**src/rtl/instr_word_encoder_if.sv**
```systemverilog
// Request channel into the instruction encoder: a valid/ready handshake
// carrying one field-level instruction description per transfer.
interface instr_word_encoder_if;
  logic        in_valid;
  logic        in_ready;
  logic [2:0]  op_class;
  logic [2:0]  func3;
  logic        alt;
  logic [4:0]  rd;
  logic [4:0]  rs1;
  logic [4:0]  rs2;
  logic [31:0] imm;

  modport master (
    output in_valid, op_class, func3, alt, rd, rs1, rs2, imm,
    input  in_ready
  );

  modport slave (
    input  in_valid, op_class, func3, alt, rd, rs1, rs2, imm,
    output in_ready
  );
endinterface

```
**src/rtl/instr_word_encoder.sv**
```systemverilog
// Field-level RISC-V instruction encoder and sequential program loader.
// Legal requests are packed into 32-bit words and written to consecutive
// instruction-memory locations. Illegal requests set a sticky err flag and
// are dropped.
module instr_word_encoder #(
  parameter  int DEPTH  = 64,
  parameter  int ADDR_W = 32,
  localparam int CNT_W  = $clog2(DEPTH + 1)
) (
  input  logic                  clk,
  input  logic                  rst_n,
  input  logic                  start,
  instr_word_encoder_if.slave   req,
  output logic                  mem_we,
  output logic [ADDR_W-1:0]     mem_addr,
  output logic [31:0]           mem_wdata,
  output logic [CNT_W-1:0]      count,
  output logic                  full,
  output logic                  err
);

  localparam logic [2:0] C_R = 3'd0, C_IMM = 3'd1, C_LW = 3'd2, C_SW = 3'd3,
                         C_BR = 3'd4, C_JAL = 3'd5, C_JALR = 3'd6, C_LUI = 3'd7;

  localparam logic [6:0] OP_R = 7'b0110011, OP_IMM = 7'b0010011,
                         OP_LW = 7'b0000011, OP_SW = 7'b0100011,
                         OP_BR = 7'b1100011, OP_JAL = 7'b1101111,
                         OP_JALR = 7'b1100111, OP_LUI = 7'b0110111;

  typedef enum logic [1:0] {S_IDLE, S_WRITE, S_FULL} state_t;

  state_t state, state_nxt;

  logic [31:0] word;
  logic        illegal;
  logic        accept;
  logic        alu_f3_ok, br_f3_ok, i_rng_ok, b_rng_ok, j_rng_ok;

  // start wins over a same-cycle request, so in_ready is already low then
  assign accept = req.in_valid & req.in_ready;

  // Immediate range checks: the upper bits must be a pure sign extension
  assign i_rng_ok  = (&req.imm[31:11]) | ~(|req.imm[31:11]);
  assign b_rng_ok  = ((&req.imm[31:12]) | ~(|req.imm[31:12])) & ~req.imm[0];
  assign j_rng_ok  = ((&req.imm[31:20]) | ~(|req.imm[31:20])) & ~req.imm[0];
  // Shift func3 values (1, 5) are not executed by the core's ALU decode
  assign alu_f3_ok = (req.func3 != 3'd1) && (req.func3 != 3'd5);
  assign br_f3_ok  = (req.func3 == 3'd0) || (req.func3 == 3'd1) ||
                     (req.func3 == 3'd4) || (req.func3 == 3'd5);

  // Pack the request into its machine word and flag anything the core can't run
  always_comb begin
    word    = 32'h0;
    illegal = 1'b0;
    case (req.op_class)
      C_R: begin
        word    = {req.alt ? 7'b0100000 : 7'b0000000, req.rs2, req.rs1,
                   req.func3, req.rd, OP_R};
        illegal = !alu_f3_ok || (req.alt && req.func3 != 3'd0);
      end
      C_IMM: begin
        word    = {req.imm[11:0], req.rs1, req.func3, req.rd, OP_IMM};
        illegal = !alu_f3_ok || req.alt || !i_rng_ok;
      end
      C_LW: begin
        word    = {req.imm[11:0], req.rs1, 3'b010, req.rd, OP_LW};
        illegal = !i_rng_ok;
      end
      C_SW: begin
        word    = {req.imm[11:5], req.rs2, req.rs1, 3'b010, req.imm[4:0], OP_SW};
        illegal = !i_rng_ok;
      end
      C_BR: begin
        word    = {req.imm[12], req.imm[10:5], req.rs2, req.rs1, req.func3,
                   req.imm[4:1], req.imm[11], OP_BR};
        illegal = !br_f3_ok || !b_rng_ok;
      end
      C_JAL: begin
        word    = {req.imm[20], req.imm[10:1], req.imm[11], req.imm[19:12],
                   req.rd, OP_JAL};
        illegal = !j_rng_ok;
      end
      C_JALR: begin
        word    = {req.imm[11:0], req.rs1, 3'b000, req.rd, OP_JALR};
        illegal = !i_rng_ok;
      end
      C_LUI: begin
        word    = {req.imm[31:12], req.rd, OP_LUI};
        illegal = (req.imm[11:0] != 12'h0);
      end
      default: begin
        word    = 32'h0;
        illegal = 1'b1;
      end
    endcase
  end

  // State register
  always_ff @(posedge clk or negedge rst_n) begin
    if (!rst_n) state <= S_IDLE;
    else        state <= state_nxt;
  end

  // Next-state: one write per accepted legal word, park in FULL at DEPTH
  always_comb begin
    state_nxt = state;
    if (start) begin
      state_nxt = S_IDLE;
    end else begin
      case (state)
        S_IDLE:  if (accept && !illegal) state_nxt = S_WRITE;
        S_WRITE: state_nxt = (count == CNT_W'(DEPTH - 1)) ? S_FULL : S_IDLE;
        S_FULL:  state_nxt = S_FULL;
        default: state_nxt = S_IDLE;
      endcase
    end
  end

  // Outputs decoded from state; start suppresses both the accept and the write
  always_comb begin
    req.in_ready = 1'b0;
    mem_we       = 1'b0;
    full         = 1'b0;
    case (state)
      S_IDLE:  req.in_ready = !start;
      S_WRITE: mem_we       = !start;
      S_FULL:  full         = 1'b1;
      default: ;
    endcase
  end

  // Datapath: captured word, write address, word count and sticky error
  always_ff @(posedge clk or negedge rst_n) begin
    if (!rst_n) begin
      mem_addr  <= '0;
      mem_wdata <= '0;
      count     <= '0;
      err       <= 1'b0;
    end else if (start) begin
      mem_addr  <= '0;
      count     <= '0;
      err       <= 1'b0;
    end else begin
      if (accept && illegal)  err       <= 1'b1;
      if (accept && !illegal) mem_wdata <= word;
      if (state == S_WRITE) begin
        mem_addr <= mem_addr + ADDR_W'(4);
        count    <= count + CNT_W'(1);
      end
    end
  end

endmodule

```
**src/flat_wrapper.sv**
```systemverilog
// flat-port wrapper written by rule: the top's interface ports become plain ports
module instr_word_encoder_flat 
#(
  parameter  int DEPTH  = 64,
  parameter  int ADDR_W = 32,
  localparam int CNT_W  = $clog2(DEPTH + 1)
)
  (clk, rst_n, start, mem_we, mem_addr, mem_wdata, count, full, err, req_in_valid, req_op_class, req_func3, req_alt, req_rd, req_rs1, req_rs2, req_imm, req_in_ready);
  instr_word_encoder_if req_i ();
  input  logic clk;
  input  logic rst_n;
  input  logic start;
  output logic mem_we;
  output logic [ADDR_W-1:0] mem_addr;
  output logic [31:0] mem_wdata;
  output logic [CNT_W-1:0] count;
  output logic full;
  output logic err;
  input wire logic [$bits(req_i.in_valid)-1:0] req_in_valid;
  input wire logic [$bits(req_i.op_class)-1:0] req_op_class;
  input wire logic [$bits(req_i.func3)-1:0] req_func3;
  input wire logic [$bits(req_i.alt)-1:0] req_alt;
  input wire logic [$bits(req_i.rd)-1:0] req_rd;
  input wire logic [$bits(req_i.rs1)-1:0] req_rs1;
  input wire logic [$bits(req_i.rs2)-1:0] req_rs2;
  input wire logic [$bits(req_i.imm)-1:0] req_imm;
  output wire logic [$bits(req_i.in_ready)-1:0] req_in_ready;
  assign req_i.in_valid = req_in_valid;
  assign req_i.op_class = req_op_class;
  assign req_i.func3 = req_func3;
  assign req_i.alt = req_alt;
  assign req_i.rd = req_rd;
  assign req_i.rs1 = req_rs1;
  assign req_i.rs2 = req_rs2;
  assign req_i.imm = req_imm;
  assign req_in_ready = req_i.in_ready;
  instr_word_encoder #(.DEPTH(DEPTH), .ADDR_W(ADDR_W)) u_core (.clk(clk), .rst_n(rst_n), .start(start), .req(req_i), .mem_we(mem_we), .mem_addr(mem_addr), .mem_wdata(mem_wdata), .count(count), .full(full), .err(err));
endmodule
```
**config.mk**
```make
export PLATFORM = asap7
export DESIGN_NAME = instr_word_encoder_flat
export DESIGN_NICKNAME = d
export VERILOG_FILES = /design/src/rtl/instr_word_encoder_if.sv /design/src/rtl/instr_word_encoder.sv /design/src/flat_wrapper.sv
export SDC_FILE = /design/constraint.sdc
export NUM_CORES = 1
export LEC_CHECK = 0
export BUFFER_PORTS_ARGS = -buffer_cell BUFx4_ASAP7_75t_R
export CAP_MARGIN = 20
export CORE_UTILIZATION = 34
export CORNER = BC
export DETAILED_ROUTE_END_ITERATION = 8
export REMOVE_ABC_BUFFERS = 1
export SLEW_MARGIN = 0
export SYNTH_ARGS = -nofsm -noshare
export SYNTH_HDL_FRONTEND = slang
export SYNTH_SLANG_ARGS = --single-unit
```
**constraint.sdc**
```tcl
# times in ps, capacitances in fF
create_clock -name clk -period 399 [get_ports clk]
set_input_delay 99.75 -clock clk [delete_from_list [all_inputs] [get_ports clk]]
set_output_delay 99.75 -clock clk [all_outputs]
set_load 5 [all_outputs]
```
== Word level (Yosys, flattened, before mapping) ==
Index checks and enable logic that the tools add are counted.
Word-level totals
  register bits: 74
  output and inout port bits: 75
Operators by class
  add/sub/neg operators: 2
  equal/unequal tests: 16
  mux-type cells: 16
  bitwise gates (word level): 11
  reductions and logical operators: 33
Operators by type and width (number)
  $pmux 32 s8: 1
  $mux 32: 2
  $add 32x3->32 const B: 1
  $reduce_and 21->1: 1
  $reduce_or 21->1: 1
  $reduce_and 20->1: 1
  $reduce_or 20->1: 1
  $eq 3x3->1 const B: 6
  $mux 7: 2
  $reduce_and 12->1: 1
  $reduce_bool 12->1: 1
  $reduce_or 12->1: 1
  $add 7x1->7 const B: 1
  $eq 7x6->1 const B: 1
  $logic_not 1->1: 7
  $logic_or 1x1->1: 7
  $eq 3x1->1 const B: 2
  $eq 3x2->1 const B: 2
  $logic_not 3->1: 2
  $mux 2: 3
  $mux 6: 1
  $pmux 1 s6: 1
  $pmux 2 s3: 1
  $mux 1: 5
  14 further kinds: 26

== Longest topological paths before layout ==
Gate-level depths: netlist (run 1).
  word-level depth: 12
  mapped depth: 8
  depth with buffers taken out: 6

== Least setup slack after synthesis (run 1) ==
Ideal clock, no wire load.
  path kind: input-to-reg
  start: input req_op_class[2]
  end: register u_core.mem_wdata[21]
  setup time: 15.1 ps
  arrival: 258.4 ps
  path slack: 125.5 ps
  stages on the path: 8
  path buffers: 2
  path through: BUFx2 > INVx1 > NAND2x1 > AO32x1 > OA21x2 > BUFx2 > OA211x2 > AOI21x1
Between the ends
  cells in the longest elaborated chain, start to end: 6
RTL lines
  from (decl): RTL line flat_wrapper.sv:20  | input wire logic [$bits(req_i.op_class)-1:0] req_op_class;
  $eq 3x2->1 / $eq 3x3->1 (equally long branches): RTL line instr_word_encoder.sv:55  | case (req.op_class)
  $reduce_or 3->1 (no line)
  $pmux 1 s6: RTL line instr_word_encoder.sv:55
  $logic_not 1->1: RTL line instr_word_encoder.sv:145  | if (accept && !illegal) mem_wdata <= word;
  $logic_and 1x1->1: RTL line instr_word_encoder.sv:145
  $reduce_and 2->1 (no line)
  to (signal assigned): RTL line instr_word_encoder.sv:145
  to (decl): RTL line instr_word_encoder.sv:16  | output logic [31:0] mem_wdata,
Several ways; a longest one is shown, not always the timed one. The select of a mux whose other input is x is not followed.
A chain may end at the register's enable or synchronous reset.

== Final worst setup path (run 1) ==
  start: input start
  end: output req_in_ready
Between the ends
  cells in the longest elaborated chain, start to end: 2
RTL lines
  from (decl): RTL line flat_wrapper.sv:12  | input logic start;
  $logic_not 1->1: RTL line instr_word_encoder.sv:125  | S_IDLE: req.in_ready = !start;
  $mux 1: RTL line instr_word_encoder.sv:124  | case (state)
  to (decl): RTL line flat_wrapper.sv:27  | output wire logic [$bits(req_i.in_ready)-1:0] req_in_ready;
Every way passes these cells.

==> qor.yml, run 1 <==
timing:
  relSlewSlack_pct: 51.9
  tightest_slew_ps: 154
  finalSetupTns_ps: 0
  period_share_pct: 76.1
  fin_skew_ps: 2.47
  setup_violations: 0
  finalCriticalPeriod_ps: 304
  rsz0062_at_grt: "false"
  max_clock_freq_ghz: 3.29
  slew_violations: 0
  hold_viol: 0
setup_path:
  arrival_ps: 204
  r2r_slack_ps: 155
  crit_type: "input port to output port"
  r2r_end: "u_core.mem_addr[30]"
  ff2ff_path_depth: 6
  crit_path_start: "start"
  cp.required_ps: 299
  crit_end: "req_in_ready"
  crit_fanout: 21
  end_kind: "output port"
  start_kind: "input port"
  reg2reg_from: "u_core.mem_addr[6]"
placed_design:
  place_inst: 785
  place_area_sq_um: 82.6
  gp_congestion: 0.542
  dp_hpwl_um: 1230
  portBuffers: 130
power_and_ir_drop:
  power_mw: 0.772
  leakage_nw: 45.5
  ir_worst_vdd_mv: 2.02
  powerDensity_mw_per_mm2: 9090
layout:
  diodes: 0
  fin_nets: 754
  drive_above_1_share_pct: 35.4
  area_growth_pct: 30.3
  final_util_pct: 45.6
  layout.cells.non_filler: 801
  design_area_sq_um: 84.9
synth:
  netlist_area_sq_um: 65.1
  ys.flop_type: "DFFASRHQNx1"
  async_flop_share_pct: 100
  yosysUniqueCellTypes: 38
  synth_seq_area_share_pct: 41.3
  synth_area_per_cell_sq_um: 0.128
  ys_seq_elements: 71
  synth_cells: 509
  synth_warnings: 1
die:
  row_count: 50
  fp.dieArea_sq_um: 251
  core-area_sq_um: 186
  top_level_ports: 133
  start_util_pct: 35.0
  die_w_um: 15.8
  die_y_um: 15.8
clocking:
  htree_levels: 3
  postCtsSetupRepairBufs: 0
  cts_resized: 0
  clkLatencyLatePin_ps: 47
  cts_tree: "done"
  clk_pin_slew_ps: 18
  clk_path_buf_depth: 2
  clkSinkCount: 71
  numCtsBuffers: 9
  root_buffer: "BUFx4"
  postCtsHoldBufs: 0
detailed_routing:
  vias_per_cell: 6.46
  vias: 5178
  wl_per_cell_um: 1.97
  antenna_left: 0
  drt_iter0_drc: 107
  drc: 0
  dr.pass1.iters: 4
  routed_wl_um: 1570
grt:
  grt_pass1_wl_um: 2480
  gr-total-overflow: 0
  grt_pass1_vias: 5024
  grt_max_degree: 72
  grt_util_all_layers_pct: 7.72
flow_run:
  maxCapViolations: 0
worst_hold_path:
  min_path_type: "flop to flop"
run_status:
  status: "finished, final reports clean"
## worst min-delay path by stage
stage | startpoint | end | slack, ps | cells past startpoint
after floorplan | u_core.mem_wdata[21] | u_core.mem_wdata[21] | 38 | 1
after global placement | u_core.mem_wdata[5] | u_core.mem_wdata[5] | 40 | 1
after detailed placement | u_core.mem_wdata[21] | u_core.mem_wdata[21] | 39 | 1
after CTS | u_core.mem_wdata[5] | u_core.mem_wdata[5] | 40 | 1
after global routing | u_core.mem_wdata[21] | u_core.mem_wdata[21] | 41 | 1
final | u_core.mem_wdata[5] | u_core.mem_wdata[5] | 40 | 1
## logic make-up (layout without fill, tap and decap cells)
logic type / Yosys count / after routing / synth area share (%)
AO/OA/AOI/OAI: 114 / 114 / 18.5
XOR/XNOR: 16 / 16 / 4.05
buffers and inverters: 115 / 236 / 9.23
flip-flops: 71 / 71 / 41.3
other: 2 / 73 / 0.134
AND/OR/NAND/NOR: 191 / 191 / 26.8
## critical path, cell delays in order
cell	delay (ps)
BUFx4	18
INVx1	9
BUFx3	26
AND3x1	24
BUFx4	23
## state kept, by name (all words and copies together) (netlist names)
register	flops
u_core.mem_wdata	31
u_core.mem_addr	30
u_core.state	2
u_core.count	7
u_core.err	1
## cell usage in the layout, fill, tap and decap left out, types with 5 or more instances in the layout
cell type	synthesis	routed
OA21x2	25	25
NAND2x1	35	35
OR4x1	18	18
AND2x2	21	21
OA211x2	15	15
AND3x1	50	50
AO21x1	46	46
NOR2x1	10	10
BUFx4	0	139
XNOR2x2	10	10
INVx1	85	85
OR5x1	5	5
AOI21x1	8	8
AND4x1	9	9
DFFASRHQNx1	71	71
OR2x2	17	17
XNOR2x1	5	5
BUFx12	0	5
OR3x1	21	21
OAI21x1	8	8
TIEHIx1	1	71
## metrics by stage
step / worst slack, ps / hold WS (ps)
6_report: 95.5 / 39.6
5_1_grt: 91.2 / 40.6
4_1_cts: 94.6 / 40.0
3_5_place_dp: 67.5 / 39.4
3_3_place_gp: 71.3 / 39.8
2_1_floorplan: 0.443 / 38.0
## power by group
part,switching [mW],total [mW],internal (mW)
sequential,0.0151,0.249,0.234
combinational,0.150,0.280,0.130
clock,0.101,0.242,0.141
total,0.267,0.772,0.505
## synthesized netlist by cell type (8+ instances only)
cell / instances / area [sq um]
AOI21x1: 8 / 0.933
AND4x1: 9 / 0.919
DFFASRHQNx1: 71 / 26.9
AND2x2: 21 / 1.84
NAND2x1: 35 / 3.06
OA211x2: 15 / 1.75
OR4x1: 18 / 1.84
BUFx2: 27 / 1.97
OR3x1: 21 / 1.84
OR2x2: 17 / 1.49
AND3x1: 50 / 4.37
OAI21x1: 8 / 0.933
NOR2x1: 10 / 0.875
AO21x1: 46 / 4.02
OA21x2: 25 / 2.55
XNOR2x2: 10 / 1.60
INVx1: 85 / 3.72
## routing by layer
metal  wire length [um]  share of wire [%]  up-vias  global-route usage [%]
M3                  740                 47      360                    15.0
M2                  586                 37     2767                    17.0
M4                  212                 13       51                    4.05
M7                    0                  0        -                       0
M5                   34                2.2        0                    1.87
M6                    0                  0        0                       0
M1                    -                  -     2000                       -
## area by class of cell
type / instances / area [sq um]
multi-input combinational: 321 / 32.1
inverter: 85 / 3.72
tie: 73 / 3.19
clock inverter: 2 / 0.175
fill: 987 / 101
sequential: 71 / 26.9
timing repair buffer: 135 / 13.8
clock buffer: 14 / 2.08
tap: 100 / 2.92
No activity file was read; power rests on OpenSTA's default activity.
==> run 2: changes to the inputs <==
Clock period 399 ps to 310 ps, I/O delays scaled along.
==> qor.yml, run 2 (synthesis gave the netlist of run 1 again) <==
placed_design:
  gp_congestion: 0.550  # was 0.542
  place_inst: 792  # was 785
  dp_hpwl_um: 1270  # was 1230 um
  portBuffers: 130  # unchanged
  place_area_sq_um: 83.1  # was 82.6 sq um
setup_path:
  crit_type: "flop to output port"  # was input port to output port
  ff2ff_path_depth: 6  # unchanged
  end_kind: "output port"  # unchanged
  cp.required_ps: 233  # was 299 ps
  path_buf_inv: 2  # was 4
  slowest_stage: "DFFASRHQNx1"  # was BUFx3
  crit_fanout: 9  # was 21
  start_kind: "flop"  # was input port
  arrival_ps: 182  # was 204 ps
  reg2reg_from: "u_core.mem_addr[6]"  # unchanged
  crit_chain: "INVx1 -> AND3x1 -> BUFx4"  # was BUFx4 -> INVx1 -> BUFx3 -> AND3x1 -> BUFx4
  cp_top_family: "flip-flops"  # was buffers and inverters
  r2r_end: "u_core.mem_addr[30]"  # unchanged
  r2r_slack_ps: 66  # was 155 ps
  cpPeakStageDelay_ps: 63  # was 26 ps
detailed_routing:
  drt_iter0_drc: 93  # was 107
  routed_wl_um: 1590  # was 1570 um
  vias: 5329  # was 5178
  wl_m2_um: 624  # was 586 um
  dr.pass1.iters: 3  # was 4
  antenna_left: 0  # unchanged
  drc: 0  # unchanged
  m4WireLength_um: 181  # was 212 um
  wl_per_cell_um: 1.98  # was 1.97 um
  route.m3.wl_um: 749  # was 740 um
  vias_per_cell: 6.63  # was 6.46
clocking:
  clk_pin_slew_ps: 17  # was 18 ps
  cts_resized: 0  # unchanged
  root_buffer: "BUFx4"  # unchanged
  numCtsBuffers: 9  # unchanged
  postCtsHoldBufs: 0  # unchanged
  cts_tree: "done"  # unchanged
  clkLatencyLatePin_ps: 47  # about the same
  clkSinkCount: 71  # unchanged
  htree_levels: 3  # unchanged
  clk_path_buf_depth: 2  # unchanged
  postCtsSetupRepairBufs: 0  # unchanged
worst_hold_path:
  min_path_type: "flop to flop"  # unchanged
  hold_path_depth: 1  # unchanged
  holdPathEnd: "u_core.mem_wdata[13]"  # was u_core.mem_wdata[5]
  min-delay-start: "u_core.mem_wdata[13]"  # was u_core.mem_wdata[5]
die:
  die_y_um: 15.8  # unchanged
  fp.dieArea_sq_um: 251  # unchanged
  core-area_sq_um: 186  # unchanged
  start_util_pct: 35.0  # unchanged
  row_count: 50  # unchanged
  die_w_um: 15.8  # unchanged
  top_level_ports: 133  # unchanged
layout:
  regMostFlops: "u_core.mem_wdata"  # unchanged
  layout.cells.non_filler: 804  # was 801
  mostFrequentLayoutCell: "BUFx4"  # unchanged
  biggestRegsByFlops: "u_core.mem_wdata: 31 flops, u_core.mem_addr: 30 flops, u_core.count: 7 flops"  # unchanged
  layout_common_cells: "BUFx4, INVx1, DFFASRHQNx1, TIEHIx1, AND3x1"  # unchanged
  drive_above_1_share_pct: 35.7  # was 35.4%
  multiInputGateArea_sq_um: 32.1  # unchanged
  diodes: 0  # unchanged
  fillCellCount: 1042  # was 987
  seqCellArea_sq_um: 26.9  # unchanged
  design_area_sq_um: 84.5  # was 84.9 sq um
  fin_nets: 761  # was 754
  area_growth_pct: 29.8  # was 30.3%
  final_util_pct: 45.5  # was 45.6%
  largest_reg_flops: 31  # unchanged
timing:
  finalCriticalPeriod_ps: 259
  max_clock_freq_ghz: 3.86
  tightest_slew_ps: 147  # was 154 ps
  relSlewSlack_pct: 54.0  # was 51.9%
  whs_ps: 39.6  # about the same
  hold_viol: 0  # unchanged
  setup_violations: 0  # unchanged
  rsz0062_at_grt: "false"  # unchanged
  slew_violations: 0  # unchanged
  period_share_pct: 83.6
  fin_skew_ps: 2.66  # was 2.47 ps
grt:
  grt_util_all_layers_pct: 7.81  # was 7.72%
  gr-total-overflow: 0  # unchanged
  grt_pass1_wl_um: 2520  # was 2480 um
  grt_pass1_vias: 5038  # was 5024
  grt_max_degree: 72  # unchanged
power_and_ir_drop:
  leakage_nw: 45.0  # was 45.5 nW
  power.share.combinational_pct: 40.4  # was 36.3%
  p_int_mw: 0.571  # was 0.505 mW
  switchingPower_mw: 0.332  # was 0.267 mW
  power_mw: 0.903  # was 0.772 mW
  p_clk_share_pct: 24.0  # was 31.4%
  ir_worst_vdd_mv: 2.00  # was 2.02 mV
  powerDensity_mw_per_mm2: 10700  # was 9090 mW/mm^2
  pwr-share-seq_pct: 35.6  # was 32.3%
  switching_share_pct: 36.7  # was 34.6%
flow_run:
  maxCapViolations: 0  # unchanged
run_status:
  status: "finished, final reports clean"  # unchanged
==> run 2: routing by layer <==
| metal | vias up | global-route usage (%) | share of wire (%) |
|---|---|---|---|
| M7 | - | 0 | 0 |
| M4 | 47 | 3.75 | 11 |
| M6 | 0 | 0 | 0 |
| M1 | 2009 | - | - |
| M2 | 2923 | 17.7 | 39 |
| M3 | 350 | 14.9 | 47 |
| M5 | 0 | 1.97 | 2.4 |
==> run 2: worst max-delay path by stage <==
stage,slack [ps],cells past startpoint,start,endpoint
after floorplan,-66,6,start,u_core.mem_wdata[12]
after global placement,35,8,req_op_class[0],u_core.mem_wdata[20]
after detailed placement,31,8,req_op_class[0],u_core.mem_wdata[20]
after CTS,51,3,u_core.state[0],mem_we
after global routing,42,3,u_core.state[0],mem_we
final,51,3,u_core.state[0],mem_we
==> run 2: area by class of cell <==
cell class              count  area share, %
clock inverters             1          0.104
flip-flops and latches     71           31.8
tie cells                  73           3.78
repair buffers            142           16.9
well taps                 100           3.45
inverters                  85           4.40
multi-input cells         321           38.0
clock buffers              11           1.50
==> run 2: power groups by stage <==
stage / logic [mW] / clock network, mW / registers [mW]
final: 0.365 / 0.216 / 0.322
after CTS: 0.367 / 0.219 / 0.322
after global placement: 0.365 / 0 / 0.328
after floorplan: 0.216 / 0 / 0.326
after detailed placement: 0.366 / 0 / 0.329
after global routing: 0.380 / 0.229 / 0.324
==> run 2: worst reg2reg max path: cells and delay by family, from the launching register on <==
family	cells	stage delay, ps
AO/OA/AOI/OAI	1	10
AND/OR/NAND/NOR	5	166
flip-flops	1	54
==> run 2: metrics by stage <==
stage	setup slack [ps]	setup TNS, ps
global placement	34.9	0
global route	41.6	0
floorplan	-66.3	-1778
CTS	50.6	0
finish	50.9	0
detailed placement	30.9	0
==> run 3: changes to the inputs <==
Settings changed: ABC_AREA set to 1.
Clock period 310 ps to 210 ps, I/O delays scaled along.
==> qor.yml, run 3 <==
setup_path:
  path_buf_inv: 0  # was 2
  crit_top_cell: "NOR2x1"
  crit_type: "flop to flop"  # was flop to output port
  start_kind: "flop"  # unchanged
  crit_fanout: 5  # was 9
  end_kind: "flop"  # was output port
  cp.required_ps: 246  # was 233 ps
  slowest_stage: "DFFASRHQNx1"  # unchanged
  arrival_ps: 241  # was 182 ps
  crit_chain: "OR4x2 -> NOR2x1 -> NAND2x1 -> OR4x1 -> NOR2x1 -> OAI21x1 -> NOR2x1"  # was INVx1 -> AND3x1 -> BUFx4
  cp_top_family: "simple AND/OR/NAND/NOR gates"  # was flip-flops
  cpPeakStageDelay_ps: 49  # was 63 ps
synth:
  synth_comb_area_leader: "simple AND/OR/NAND/NOR gates"  # unchanged
  yosysTopAreaCellShare_pct: 33.5  # was 41.3%
  synth_warnings: 1  # unchanged
  yosys.area_share.simple_pct: 38.0  # was 26.8%
  netlist_area_sq_um: 80.3  # was 65.1 sq um
  synth_xor_area_share_pct: 0.399  # was 4.05%
  synth_cells: 622  # was 509
  synth_most_common_cell: "INVx1"  # unchanged
  async_flop_share_pct: 100  # unchanged
  synthTopCellsByArea: "DFFASRHQNx1, NAND3x1, NOR2x1, OAI21x1, NAND2x1"  # was DFFASRHQNx1, AND3x1, AO21x1, INVx1, NAND2x1
  synth_fa_ha_area_share_pct: 0  # unchanged
  yosys-top-cells-count: "INVx1, DFFASRHQNx1, NOR2x1, NAND2x1, OAI21x1"  # was INVx1, DFFASRHQNx1, AND3x1, AO21x1, NAND2x1
  ys.flop_type: "DFFASRHQNx1"  # unchanged
  ys_seq_elements: 71  # unchanged
  synth_compound_area_share_pct: 18.1  # was 18.5%
  yosysUniqueCellTypes: 37  # was 38
  synth_top_cell_by_area: "DFFASRHQNx1"  # unchanged
  synth_area_per_cell_sq_um: 0.129  # was 0.128 sq um
  synth_seq_area_share_pct: 33.5  # was 41.3%
timing:
  tightest_slew_ps: 89.3  # was 147 ps
  whs_ps: 10.3  # was 39.6 ps
  max_clock_freq_ghz: 4.89
  slew_violations: 0  # unchanged
  period_share_pct: 97.3
  finalCriticalPeriod_ps: 204
  hold_viol: 0  # unchanged
  setup_violations: 0  # unchanged
  rsz0062_at_grt: "true"  # was false
  relSlewSlack_pct: 72.1  # was 54.0%
  fin_skew_ps: 3.64  # was 2.66 ps
clocking:
  clkLatencyLatePin_ps: 48  # was 47 ps
  htree_levels: 3  # unchanged
  clk_path_buf_depth: 2  # unchanged
  root_buffer: "BUFx4"  # unchanged
  clk_pin_slew_ps: 20  # was 17 ps
  cts_tree: "done"  # unchanged
  clkSinkCount: 71  # unchanged
  numCtsBuffers: 9  # unchanged
die:
  die_w_um: 17.4  # was 15.8 um
  row_count: 56  # was 50
  core-area_sq_um: 232  # was 186 sq um
  fp.dieArea_sq_um: 302  # was 251 sq um
  die_y_um: 17.4  # was 15.8 um
  top_level_ports: 133  # unchanged
  start_util_pct: 34.6  # was 35.0%
grt:
  top_usage_layer: "M2"  # unchanged
  grt_max_degree: 35  # was 72
  gr-usage-m2_pct: 17.1  # was 17.7%
  gr-total-overflow: 0  # unchanged
  grt_pass1_wl_um: 2960  # was 2520 um
  use_m4_pct: 3.41  # was 3.75%
  grt_pass1_vias: 5960  # was 5038
  use_m3_pct: 15.1  # was 14.9%
  grt_util_all_layers_pct: 7.60  # was 7.81%
layout:
  diodes: 0  # unchanged
  biggestRegsByFlops: "u_core.mem_wdata: 31 flops, u_core.mem_addr: 30 flops, u_core.count: 7 flops"  # unchanged
  drive_above_1_share_pct: 36.3  # was 35.7%
  layout_common_cells: "BUFx4, INVx1, NOR2x1, DFFASRHQNx1, TIEHIx1"  # was BUFx4, INVx1, DFFASRHQNx1, TIEHIx1, AND3x1
  mostFrequentLayoutCell: "BUFx4"  # unchanged
  fin_nets: 940  # was 761
  final_util_pct: 46.0  # was 45.5%
  regMostFlops: "u_core.mem_wdata"  # unchanged
  largest_reg_flops: 31  # unchanged
  area_growth_pct: 32.8  # was 29.8%
detailed_routing:
  drc: 0  # unchanged
  dr.pass1.iters: 4  # was 3
  antenna_left: 0  # unchanged
  routed_wl_um: 1830  # was 1590 um
  drt_iter0_drc: 139  # was 93
  vias: 6139  # was 5329
  vias_per_cell: 6.15  # was 6.63
  wl_per_cell_um: 1.83  # was 1.98 um
power_and_ir_drop:
  leakage_nw: 59.3  # was 45.0 nW
  switchingPower_mw: 0.618  # was 0.332 mW
  p_clk_share_pct: 26.4  # was 24.0%
  p_int_mw: 0.900  # was 0.571 mW
  switching_share_pct: 40.7  # was 36.7%
  ir_worst_vdd_mv: 3.23  # was 2.00 mV
  pwr-share-seq_pct: 29.2  # was 35.6%
  power.share.combinational_pct: 44.5  # was 40.4%
  powerDensity_mw_per_mm2: 14200  # was 10700 mW/mm^2
  power_mw: 1.52  # was 0.903 mW
flow_run:
  maxCapViolations: 0  # unchanged
placed_design:
  gp_congestion: 0.547  # was 0.550
  dp_hpwl_um: 1540  # was 1270 um
  portBuffers: 130  # unchanged
run_status:
  status: "finished, final reports clean"  # unchanged
worst_hold_path:
  min_path_type: "input port to asynchronous set/reset pin"  # was flop to flop
-- run 3: cell count changes after synthesis, moves of 17 or more --
cell,before,now
NOR2x1,10,71
INVx1,85,102
AND3x1,50,25
AO21x1,46,29
OR3x1,21,4
NAND3x1,0,45
NAND2x2,0,30
NAND2x1,35,55
OAI21x1,8,47
-- run 3: cell families after synthesis --
group	after synthesis
buffers and inverters	138
AND/OR/NAND/NOR	278
flip-flops	71
XOR/XNOR	2
AO/OA/AOI/OAI	131
other	2
-- run 3: worst paths after layout --
kind | from | endpoint | slack, ps | depth (start not counted)
setup / recovery | u_core.mem_addr[4] | u_core.mem_addr[14] | 6 | 7
hold / removal | rst_n | u_core.mem_addr[28] | 10 | 1
setup reg to reg | u_core.mem_addr[4] | u_core.mem_addr[14] | 6 | 7
hold reg to reg | u_core.count[5] | u_core.count[5] | 39 | 1
max in group asynchronous | rst_n | u_core.mem_wdata[9] | 145 | 2
min in group clk | start | u_core.state[1] | 34 | 3
-- run 3: layer usage --
layer,part of all wire [%],vias to the layer above,wire length (um)
M5,2.1,0,39
M1,-,2448,-
M7,0,-,0
M4,11,54,194
M2,39,3329,707
M6,0,0,0
M3,49,308,890
-- run 3: final cells by class --
cell class / instances / area [sq um]
clock inverters: 4 / 0.612
clock buffers: 12 / 1.50
well taps: 112 / 3.27
flip-flops and latches: 71 / 26.9
repair buffers: 206 / 20.7
multi-input cells: 411 / 45.5
fillers: 1273 / 125
tie cells: 73 / 3.19
inverters: 110 / 4.96
-- run 3: power groups by stage --
stage / clock network [mW] / logic, mW / registers (mW)
finish: 0.401 / 0.675 / 0.443
global route: 0.423 / 0.706 / 0.445
CTS: 0.408 / 0.682 / 0.443
detailed placement: 0 / 0.680 / 0.454
global placement: 0 / 0.678 / 0.453
floorplan: 0 / 0.426 / 0.452
-- run 3: through the flow --
stage | setup TNS (ps) | cell area [sq um] | setup slack (ps) | std cells
global route | -3.62 | 107 | -1.91 | 999
global placement | -822 | 104 | -28.3 | 979
finish | 0 | 107 | 5.64 | 999
detailed placement | -854 | 104 | -29.7 | 979
floorplan | -4601 | 80.4 | -144 | 665
CTS | 0 | 106 | 0.171 | 998
-- run 3: what timing repair did --
action,in CTS,in global routing
resized for setup,3,5
setup buffers,3,1
hold buffers,0,0
pin swaps,0,2
endpoints found under the setup margin,2,8
